File: config.mk
export PLATFORM = asap7
export DESIGN_NAME = imem_port_arbiter
export DESIGN_NICKNAME = d
export VERILOG_FILES = /design/src/rtl/imem_port_arbiter.sv
export SDC_FILE = /design/constraint.sdc
export NUM_CORES = 1
export LEC_CHECK = 0
export ABC_AREA = 1
export BUFFER_PORTS_ARGS = -buffer_cell BUFx2_ASAP7_75t_R
export CAP_MARGIN = 20
export CORE_ASPECT_RATIO = 0.5
export CORE_UTILIZATION = 42
export CORNER = WC
export CTS_CLUSTER_DIAMETER = 5
export DETAILED_ROUTE_END_ITERATION = 12
export HOLD_SLACK_MARGIN = 3.0
export PLACE_DENSITY_LB_ADDON = 0.1
export SYNTH_ARGS = -nofsm -noshare
export SYNTH_HDL_FRONTEND = slang
export SYNTH_SLANG_ARGS = --single-unit
File: constraint.sdc
# times in ps, capacitances in fF
create_clock -name clk -period 614 [get_ports clk]
set_input_delay 153.5 -clock clk [delete_from_list [all_inputs] [get_ports clk]]
set_output_delay 153.5 -clock clk [all_outputs]
set_load 2 [all_outputs]
File: src/rtl/imem_port_arbiter.sv
// Arbitrates the single instruction-memory port between fetch reads and loader
// writes, with a bounded loader burst and a one-deep fetch response register.
module imem_port_arbiter #(
  parameter int ADDR_W       = 8,
  parameter int MAX_LD_BURST = 4
) (
  input  logic              clk,
  input  logic              rst_n,
  input  logic              fetch_req_valid,
  input  logic [31:0]       fetch_req_addr,
  output logic              fetch_req_ready,
  input  logic              fetch_flush,
  output logic              fetch_rsp_valid,
  output logic [31:0]       fetch_rsp_instr,
  output logic              fetch_rsp_err,
  input  logic              fetch_rsp_ready,
  input  logic              ld_valid,
  input  logic [31:0]       ld_addr,
  input  logic [31:0]       ld_data,
  output logic              ld_ready,
  output logic              ld_err,
  output logic              mem_en,
  output logic              mem_we,
  output logic [ADDR_W-1:0] mem_addr,
  output logic [31:0]       mem_wdata,
  input  logic [31:0]       mem_rdata
);

  localparam logic [31:0] NOP_INSTR = 32'h0000_0013;
  localparam logic [3:0]  BURST_MAX = 4'(MAX_LD_BURST);

  typedef enum logic [1:0] {IDLE, RD_WAIT, RSP} state_t;

  state_t      state_reg, state_next;
  logic [3:0]  cnt_reg, cnt_next;
  logic [31:0] instr_reg, instr_next;
  logic        err_reg, err_next;
  logic        bad_reg, bad_next;
  logic        ld_err_reg, ld_err_next;

  logic fetch_bad, ld_bad, grantable, fetch_win, fetch_grant, fetch_read;
  logic ld_grant, ld_write;

  function automatic logic addr_bad(input logic [31:0] a);
    addr_bad = (a[1:0] != 2'b00) || (a[31:ADDR_W+2] != '0);
  endfunction

  // Arbitration; every combinational grant is held off while rst_n is low.
  always_comb begin
    fetch_bad   = addr_bad(fetch_req_addr);
    ld_bad      = addr_bad(ld_addr);
    grantable   = rst_n && !fetch_flush &&
                  (state_reg == IDLE || (state_reg == RSP && fetch_rsp_ready));
    fetch_win   = grantable && (!ld_valid || cnt_reg == BURST_MAX);
    fetch_grant = fetch_win && fetch_req_valid;
    fetch_read  = fetch_grant && !fetch_bad;
    // A rejected fetch never touches the port, so the loader may still use it.
    ld_grant    = rst_n && ld_valid && !fetch_read;
    ld_write    = ld_grant && !ld_bad;
  end

  assign fetch_req_ready = fetch_win;
  assign ld_ready        = ld_grant;
  assign mem_en          = fetch_read || ld_write;
  assign mem_we          = ld_write;
  assign mem_addr        = fetch_read ? fetch_req_addr[ADDR_W+1:2] :
                           ld_write   ? ld_addr[ADDR_W+1:2] : '0;
  assign mem_wdata       = ld_write ? ld_data : '0;
  assign fetch_rsp_valid = (state_reg == RSP);
  assign fetch_rsp_instr = instr_reg;
  assign fetch_rsp_err   = err_reg;
  assign ld_err          = ld_err_reg;

  always_comb begin
    state_next  = state_reg;
    instr_next  = instr_reg;
    err_next    = err_reg;
    bad_next    = bad_reg;
    cnt_next    = cnt_reg;
    ld_err_next = ld_grant && ld_bad;

    case (state_reg)
      IDLE: begin
        if (fetch_grant) begin
          state_next = RD_WAIT;
          bad_next   = fetch_bad;
        end
      end
      RD_WAIT: begin
        state_next = RSP;
        instr_next = bad_reg ? NOP_INSTR : mem_rdata;
        err_next   = bad_reg;
      end
      RSP: begin
        if (fetch_rsp_ready) begin
          state_next = fetch_grant ? RD_WAIT : IDLE;
          if (fetch_grant) bad_next = fetch_bad;
        end
      end
      default: state_next = IDLE;
    endcase

    if (fetch_flush) state_next = IDLE;

    // Counts loader wins against a fetch that could otherwise have gone.
    if (!fetch_req_valid || fetch_grant)
      cnt_next = '0;
    else if (ld_grant && grantable && cnt_reg < BURST_MAX)
      cnt_next = cnt_reg + 4'd1;
  end

  always_ff @(posedge clk or negedge rst_n) begin
    if (!rst_n) begin
      state_reg  <= IDLE;
      cnt_reg    <= '0;
      instr_reg  <= '0;
      err_reg    <= 1'b0;
      bad_reg    <= 1'b0;
      ld_err_reg <= 1'b0;
    end else begin
      state_reg  <= state_next;
      cnt_reg    <= cnt_next;
      instr_reg  <= instr_next;
      err_reg    <= err_next;
      bad_reg    <= bad_next;
      ld_err_reg <= ld_err_next;
    end
  end

endmodule

==> metrics.txt, run 1 <==
I/O Buffers=212; Final Setup Violations=26; clk sinks=41; internal power=0.105 mW; Post-CTS Hold Fix Bufs=0; die area=127 um2; CP Capture Type=output port; drt wl/cell=1.81 um; DR WL M4=177 um; Routed Antenna Nets=0; GRT Residual Overflow=0; signal arrival time at the worst endpoint=468 ps; via count=3402; cell with the most instances after synthesis=INVx1; Synth cell types=27; Lkg Pwr=795 nW; Tmin final=622 ps; status=finished, violations left; Cell Rows=23; Design Power=0.159 mW; reg-to-reg startpoint=state_reg[1]; Comb power frac=36.6%; Yosys Warn Count=1; P&R area growth vs syn=62.4%; clock power share=22.2%; Max Clock Freq=1610 MHz; max-cap viol count=0; Worst Tran Pin Value=257 ps; Iter 0 DRT Violations=67; final hold vios=0; Worst setup SP type=flip-flop; Hold EP=state_reg[1]; CORE AREA=80.1 um2; r2r worst-path depth=5; Post-Route WL=1.02 mm; relative slew slack=19.6%; Final #Nets=652; Synth async-reset ratio=100%; GRT Util Overall=9.69%; top cell type's share of synthesized area=44.1%; fraction of layout cells with a size suffix above 1=56.5%; failing checks=negative setup slack; IO Pins=213; Starting Density=44.0%; Synth Cell Area=35.2 um2; DIE HEIGHT=8.48 um; Syn Inst Count=249; number of flip-flops in the largest register=32; top cell type by total area after synthesis=DFFASRHQNx1; Synth top cells by count=INVx1, DFFASRHQNx1, AO22x1; Routed M3 length=432 um; TNS Setup=-131 ps; Main synth FF type=DFFASRHQNx1; htree depth=2; 1st-pass router iterations=4; Crit Path Class=reg2out; largest net degree at the start of global routing=43; routability cong.=0.591; RSZ-0062 raised after global routing=yes; DR vias/cell=6.02; Worst-path clk slew=38 ps; Flop pwr share=41.2%; min-delay worst type=in2reg; Final Skew=5.26 ps; hold wc startpoint=fetch_flush; top sig layer=M5; register bit total from synthesis=41; die width=15.0 um; diodes inserted=0; Final Cell Area=57.2 um2; Critical Path RT=461 ps; Max Fanout on Critical Path=27; Power Dens Cells=2790 nW/um2; placed cell areas=53.7 um2; Setup WS post-layout=-7.69 ps; tightest hold margin=84.5 ps; TritonCTS clock tree=done; Net Sw Frac=33.6%; Post-route DRC=0; NetSw=0.0535 mW; internal reg-to-reg setup slack=176 ps; hpwl dp=870 um; syn avg cell area=0.141 um2; VDD IR max=1710 uV; Final Max Tran Viols=0; cell depth of the worst hold path=2; Clock Tree Root=BUFx4; Synth area leaders=DFFASRHQNx1, AO22x1, NOR2x1, AND2x2, INVx1; cts bufs inserted=5; M2 wire length=304 um; Max clock buf depth=2; sequential area share after synthesis=44.1%; latest clock arrival within the worst-skew pair=81 ps; first-pass GRT wire length=1.57 mm; vias in the first global route=3363; post-route clock period utilization=101%; R2R Path End=fetch_rsp_instr[8]
## timing repair
action                                  4_1_cts  5_1_grt
pin swaps                                     4        1
endpoints found under the setup margin       43       42
gates cloned                                  0        1
resized for setup                            56       20
setup buffers                                 5        1
## layout make-up
cell class              instances  area [um2]
clock inverters                 3       0.262
well taps                      46        1.34
clock buffers                   5       0.510
inverters                      46        2.03
flip-flops and latches         41        15.5
multi-input cells             151        16.9
tie cells                      41        1.79
fillers                       466        22.9
repair buffers                232        18.9
## power by group through the flow
| stage | registers [mW] | clock network (mW) | logic [mW] |
|---|---|---|---|
| final | 0.0656 | 0.0354 | 0.0583 |
| after CTS | 0.0656 | 0.0360 | 0.0585 |
| after global routing | 0.0661 | 0.0374 | 0.0614 |
| after floorplan | 0.0666 | 0 | 0.0289 |
| after detailed placement | 0.0670 | 0 | 0.0578 |
| after global placement | 0.0669 | 0 | 0.0575 |
## worst max-delay path by stage
| stage | start | to | depth (start not counted) |
|---|---|---|---|
| floorplan | fetch_rsp_ready | mem_addr[1] | 8 |
| global placement | fetch_rsp_ready | mem_wdata[17] | 10 |
| detailed placement | fetch_rsp_ready | mem_wdata[15] | 10 |
| CTS | state_reg[0] | mem_wdata[6] | 10 |
| global route | state_reg[0] | mem_wdata[6] | 10 |
| finish | state_reg[0] | mem_wdata[15] | 10 |
## kinds of logic (layout without fill, tap and decap cells)
logic type             count (synthesis)  after routing  synth area share [%]
other                                  1             41                 0.124
AO/OA/AOI/OAI                         53             53                  18.4
AND/OR/NAND/NOR                       97             98                  28.1
flip-flops                            41             41                  44.1
buffers and inverters                 57            286                  9.19
## per-layer routing
| layer | GRT usage (%) | vias up |
|---|---|---|
| M7 | 0 | - |
| M4 | 7.91 | 129 |
| M5 | 6.24 | 0 |
| M3 | 18.1 | 288 |
| M6 | 0 | 0 |
| M1 | - | 1302 |
| M2 | 16.2 | 1683 |
## per-stage QoR
| step | util, % | worst slack [ps] | std cells |
|---|---|---|---|
| after global routing | 71.4 | -24.2 | 565 |
| after floorplan | - | 32.2 | 289 |
| after CTS | 70.2 | -7.02 | 563 |
| after global placement | 67.0 | -0.495 | 550 |
| after detailed placement | 67.0 | -3.43 | 550 |
| final | 71.4 | -7.69 | 565 |
## layout by cell type (no fill, tap or decap), types with 7 or more instances in the layout
cell type    synthesis  final
AND3x1               9      9
AND2x2              26     25
AND2x4               9     10
AO22x1              29     29
TIEHIx1              1     41
NAND2x1              8      8
BUFx3                0     25
INVx1               45     45
NOR2x1              27     26
DFFASRHQNx1         41     41
BUFx2                7    187
AO21x2               7      7
BUFx6f               3     19
## worst max-delay path, stage by stage (launching register included)
cell,delay [ps]
DFFASRHQNx1,105
INVx2,26
NOR2x2,23
NAND3x2,29
NOR2x2,21
NAND2x1,21
OAI21x1,24
NOR2x2,31
BUFx12f,39
AND2x2,34
BUFx3,27
Power figures use the tool's default switching activity.
==> run 2, diff against run 1 <==
==> constraint.sdc (replaced) <==
# times in ps, capacitances in fF
create_clock -name clk -period 614 [get_ports clk]
set_input_delay 153.5 -clock clk [delete_from_list [all_inputs] [get_ports clk]]
set_output_delay 153.5 -clock clk [all_outputs]
set_load 5 [all_outputs]
==> metrics.txt, run 2 (synthesis gave the netlist of run 1 again) <==
status=finished, violations left; failing checks=negative setup slack; die area=127 um2 (unchanged); internal reg-to-reg setup slack=168 ps (-9 ps); Max Clock Freq=1580 MHz (-1.7%); min-delay worst type=in2reg; routability cong.=0.595 (+0.73%); DR vias/cell=5.93 (-1.5%); most frequent cells in the layout=BUFx2, INVx1, DFFASRHQNx1, TIEHIx1, BUFx6f; final hold vios=0 (unchanged); DIE HEIGHT=8.48 um (unchanged); cts bufs inserted=5 (unchanged); diodes inserted=0 (unchanged); leading cell type in the layout, fill and taps excluded=BUFx2; Fillers=437 (-6.2%); largest net degree at the start of global routing=43 (unchanged); CORE AREA=80.1 um2 (unchanged); htree depth=2 (unchanged); Design Power=0.176 mW (+10%); first-pass GRT wire length=1.64 mm (+4.1%); post-route clock period utilization=103% (+1.8 points); 1st-pass router iterations=2 (-2); Post-route DRC=0 (unchanged); IO Pins=213 (unchanged); Routed M3 length=462 um (+6.9%); GRT Residual Overflow=0 (unchanged); GRT Util Overall=10.3% (+0.58 points); Routed Antenna Nets=0 (unchanged); r2r worst-path depth=10 (+5); Critical Path RT=461 ps (about the same); Final Skew=4.14 ps (-1.12 ps); M2 wire length=303 um (-0.33%); die width=15.0 um (unchanged); DR WL M4=188 um (+6.2%); Worst Tran Pin Value=254 ps (-3.36 ps); end point of the critical path=mem_wdata[20]; VDD IR max=1660 uV (-2.6%); Worst setup SP type=flip-flop; grt M3 use=19.4% (+1.3 points); max-cap viol count=0 (unchanged); Final Setup Violations=40 (+54%); GR Layer Usage M2=16.6% (+0.38 points); relative slew slack=20.6% (+1.1 points); Cell Rows=23 (unchanged); cell depth of the worst hold path=2 (unchanged); latest clock arrival within the worst-skew pair=80 ps (about the same); Max clock buf depth=2 (unchanged); worst setup path startpoint=state_reg[0]; P&R area growth vs syn=67.6%; clk sinks=41 (unchanged); M4 global-route usage=8.31% (+0.40 points); Multi-input gate area=17.0 um2 (+0.69%); Iter 0 DRT Violations=52 (-22%); via count=3380 (-0.65%); GRT Max-Usage Layer=M3; Crit Path Class=reg2out; Final #Nets=657 (+0.77%); DP Worst Slack=-14.2 ps (-10.8 ps); Lkg Pwr=884 nW (+11%); Max Fanout on Critical Path=25 (-7.4%); I/O Buffers=212 (unchanged); Post-Route WL=1.08 mm (+5.0%); Clock Tree Root=BUFx4; reg-to-reg startpoint=state_reg[0]; signal arrival time at the worst endpoint=479 ps (+11 ps); Core Util, Final=73.7% (+2.3 points); Final Max Tran Viols=0 (unchanged); number of flip-flops in the largest register=32 (unchanged); R2R Path End=cnt_reg[1]; Power Dens Cells=2980 nW/um2 (+7.0%); Seq. cell area=15.5 um2 (unchanged); Worst-path clk slew=37 ps (about the same); Tmin final=633 ps (+11.0 ps); hpwl dp=871 um (+0.16%); RSZ-0062 raised after global routing=yes; Starting Density=44.0% (unchanged); TritonCTS clock tree=done; Setup WS post-layout=-18.7 ps (-11.0 ps); fraction of layout cells with a size suffix above 1=56.9% (+0.42 points); drt wl/cell=1.89 um (+4.1%); CP Capture Type=output port; vias in the first global route=3394 (+0.92%)
## run 2: cell types whose count changed in the layout (fill, tap and decap cells not counted), sizes merged
cell	delta
INV	-1
BUF	+6
## run 2: worst min path at each step
| stage | from | to |
|---|---|---|
| after floorplan | cnt_reg[3] | cnt_reg[3] |
| after global placement | cnt_reg[3] | cnt_reg[3] |
| after detailed placement | cnt_reg[3] | cnt_reg[3] |
| after CTS | mem_rdata[9] | fetch_rsp_instr[9] |
| after global routing | mem_rdata[9] | fetch_rsp_instr[9] |
| final | mem_rdata[12] | fetch_rsp_instr[12] |
## run 2: metrics by stage
step                hold WS (ps)  cells  area (um2)  TNS, ps
floorplan                   86.8    289        37.0        0
global placement            93.4    555        54.0     -410
detailed placement          92.3    555        54.0     -491
CTS                         94.3    569        58.7     -257
global route                91.5    570        59.0    -1047
finish                      95.8    570        59.0     -395
## run 2: repair_timing
item / in CTS / in global routing
cloned: 0 / 1
setup buffers: 6 / 0
hold endpoints to repair: 0 / 0
gates resized for setup: 128 / 4
hold buffers: 0 / 0
setup endpoints to repair: 43 / 43
pin swaps: 0 / 2
## run 2: metal layers
layer | vias to the layer above | part of all wire (%)
M1 | 1312 | -
M2 | 1639 | 28
M3 | 291 | 43
M4 | 138 | 17
M5 | 0 | 11
M6 | 0 | 0
M7 | - | 0
## run 2: critical path: stages, from the launching register on
cell	delay (ps)
DFFASRHQNx1	104
INVx2	27
NOR2x2	24
NAND3x2	30
NOR2x2	21
NAND2x1	20
OAI21x1	24
NOR2x2	31
BUFx12f	38
AND2x2	39
BUFx6f	29
## run 2: report_power, final
| part | leakage, nW | internal, mW | total (mW) | switching (mW) |
|---|---|---|---|---|
| clock | 14.0 | 0.0170 | 0.0376 | 0.0206 |
| sequential | 85.7 | 0.0621 | 0.0658 | 0.00363 |
| combinational | 784 | 0.0298 | 0.0726 | 0.0421 |
## run 2: area by class of cell
type                       instances  area share (%)
clock buffer                       6            1.16
clock inverter                     2           0.272
inverter                          46            3.43
multi-input combinational        151            28.8
sequential                        41            26.3
tap                               46            2.27
tie                               41            3.04
timing repair buffer             237            34.7
==> run 3, diff against run 2 <==
- CORE_ASPECT_RATIO: 0.5 -> 0.9
==> metrics.txt, run 3 (synthesis gave the netlist of run 1 again) <==
status=finished, violations left; failing checks=negative setup slack; P&R area growth vs syn=68.3%; final cell count without fillers=586 (+2.8%); IO Pins=213 (unchanged); Iter 0 DRT Violations=85 (+63%); clock power share=18.9% (-2.5 points); largest net degree at the start of global routing=40 (-7.0%); max-cap viol count=0 (unchanged); Cell Rows=31 (+35%); Worst Tran Pin Value=260 ps (+6.12 ps); Final Setup Violations=41 (+2.5%); leading cell type in the layout, fill and taps excluded=BUFx2; htree depth=2 (unchanged); internal power=0.104 mW (-4.0%); Design Power=0.170 mW (-3.3%); Crit Path Class=reg2out; TritonCTS clock tree=done; Comb power frac=42.7% (+1.4 points); CP Capture Type=output port; Lkg Pwr=877 nW (-0.79%); Final Skew=8.65 ps (+4.51 ps); post-route clock period utilization=103% (about the same); first-pass GRT wire length=1.57 mm (-3.9%); Tmin final=633 ps (-0.0276 ps); die area=125 um2 (-1.7%); Max Fanout on Critical Path=24 (-4.0%); signal arrival time at the worst endpoint=479 ps (about the same); Final #Nets=657 (unchanged); Worst setup SP type=flip-flop; NetSw=0.0649 mW (-2.2%); GRT Residual Overflow=0 (unchanged); hpwl dp=833 um (-4.4%); Setup WS post-layout=-18.7 ps (+0.0276 ps); GRT Util Overall=9.84% (-0.43 points); Clock Tree Root=BUFx2; number of flip-flops in the largest register=32 (unchanged); Net Sw Frac=38.1% (+0.43 points); vias in the first global route=3368 (-0.77%); routability cong.=0.542 (-8.9%); latest clock arrival within the worst-skew pair=79 ps (about the same); Max Clock Freq=1580 MHz (about the same); die width=11.7 um (-22%); Placed Cells=568 (+2.3%); DR vias/cell=5.75 (-3.0%); fraction of layout cells with a size suffix above 1=56.9% (unchanged); I/O Buffers=212 (unchanged); Starting Density=43.8% (-0.17 points); final hold vios=0 (unchanged); Critical Path RT=461 ps (about the same); DIE HEIGHT=10.7 um (+26%); VDD IR max=1120 uV (-33%); Max clock buf depth=2 (unchanged); via count=3371 (-0.27%); Routed Antenna Nets=0 (unchanged); CORE AREA=80.5 um2 (+0.38%); Power Dens Cells=2870 nW/um2 (-3.7%); 1st-pass router iterations=3 (+1); Post-CTS Hold Fix Bufs=0 (unchanged); clk sinks=41 (unchanged); min-delay worst type=in2reg; cts bufs inserted=5 (unchanged); tightest hold margin=90.4 ps (-5.41 ps); Post-route DRC=0 (unchanged); most frequent cells in the layout=BUFx2, INVx1, DFFASRHQNx1, TIEHIx1, BUFx6f; Post-Route WL=1.04 mm (-3.6%); diodes inserted=0 (unchanged); Flop pwr share=38.4% (+1.0 points); Worst-path clk slew=59 ps (+22 ps); placed cell areas=54.3 um2 (+0.51%); Final Max Tran Viols=0 (unchanged); relative slew slack=18.7% (-1.9 points); drt wl/cell=1.77 um (-6.3%); Final Cell Area=59.3 um2 (+0.42%); RSZ-0062 raised after global routing=yes
-- run 3: per-layer routing --
metal | up-vias | wire [um] | global-route usage (%)
M1 | 1312 | - | -
M4 | 134 | 113 | 4.93
M7 | - | 0 | 0
M5 | 0 | 112 | 5.85
M2 | 1645 | 349 | 19.8
M3 | 280 | 461 | 18.2
M6 | 0 | 0 | 0
-- run 3: timing repair --
item / CTS / global route
resized for setup: 114 / 17
setup buffers: 8 / 1
setup endpoints to repair: 43 / 43
cloned: 0 / 1
pin swaps: 2 / 0
-- run 3: power by group through the flow --
| stage | registers [mW] | logic, mW | clock network [mW] |
|---|---|---|---|
| after detailed placement | 0.0670 | 0.0717 | 0 |
| after global routing | 0.0660 | 0.0762 | 0.0340 |
| after CTS | 0.0654 | 0.0729 | 0.0323 |
| after global placement | 0.0668 | 0.0714 | 0 |
| after floorplan | 0.0666 | 0.0428 | 0 |
| final | 0.0653 | 0.0727 | 0.0321 |
-- run 3: final cells by class --
cell class,count,area (um2)
Fill cell,432,21.2
Multi-Input combinational cell,151,16.9
Inverter,46,2.03
Timing Repair Buffer,237,20.6
Clock inverter,1,0.0729
Sequential cell,41,15.5
Clock buffer,7,0.612
Tie cell,41,1.79
Tap cell,62,1.81
-- run 3: worst paths after layout --
kind,startpoint,slack [ps],cells after the start,end
worst max-delay path,state_reg[0],-19,10,mem_wdata[8]
max in group asynchronous,rst_n,430,2,state_reg[1]
min in group asynchronous,rst_n,94,2,state_reg[0]
worst min-delay path,mem_rdata[21],90,2,fetch_rsp_instr[21]
worst max register to register,state_reg[1],146,6,fetch_rsp_instr[24]
worst min register to register,fetch_rsp_instr[17],101,2,fetch_rsp_instr[17]
-- run 3: critical path, cell delays in order (launching register included) --
cell         delay, ps
DFFASRHQNx1        111
INVx2               27
NOR2x2              23
NAND3x2             29
NOR2x2              21
NAND2x1             20
OAI21x1             25
NOR2x2              32
BUFx12f             38
AND2x2              38
BUFx6f              29
-- run 3: metrics by stage --
stage	utilization (%)	setup slack [ps]	setup TNS, ps
after floorplan	-	8.24	0
after global placement	67.5	-10.6	-341
after detailed placement	67.5	-16.1	-527
after CTS	72.9	-14.3	-317
after global routing	73.7	-35.9	-1233
final	73.7	-18.7	-456
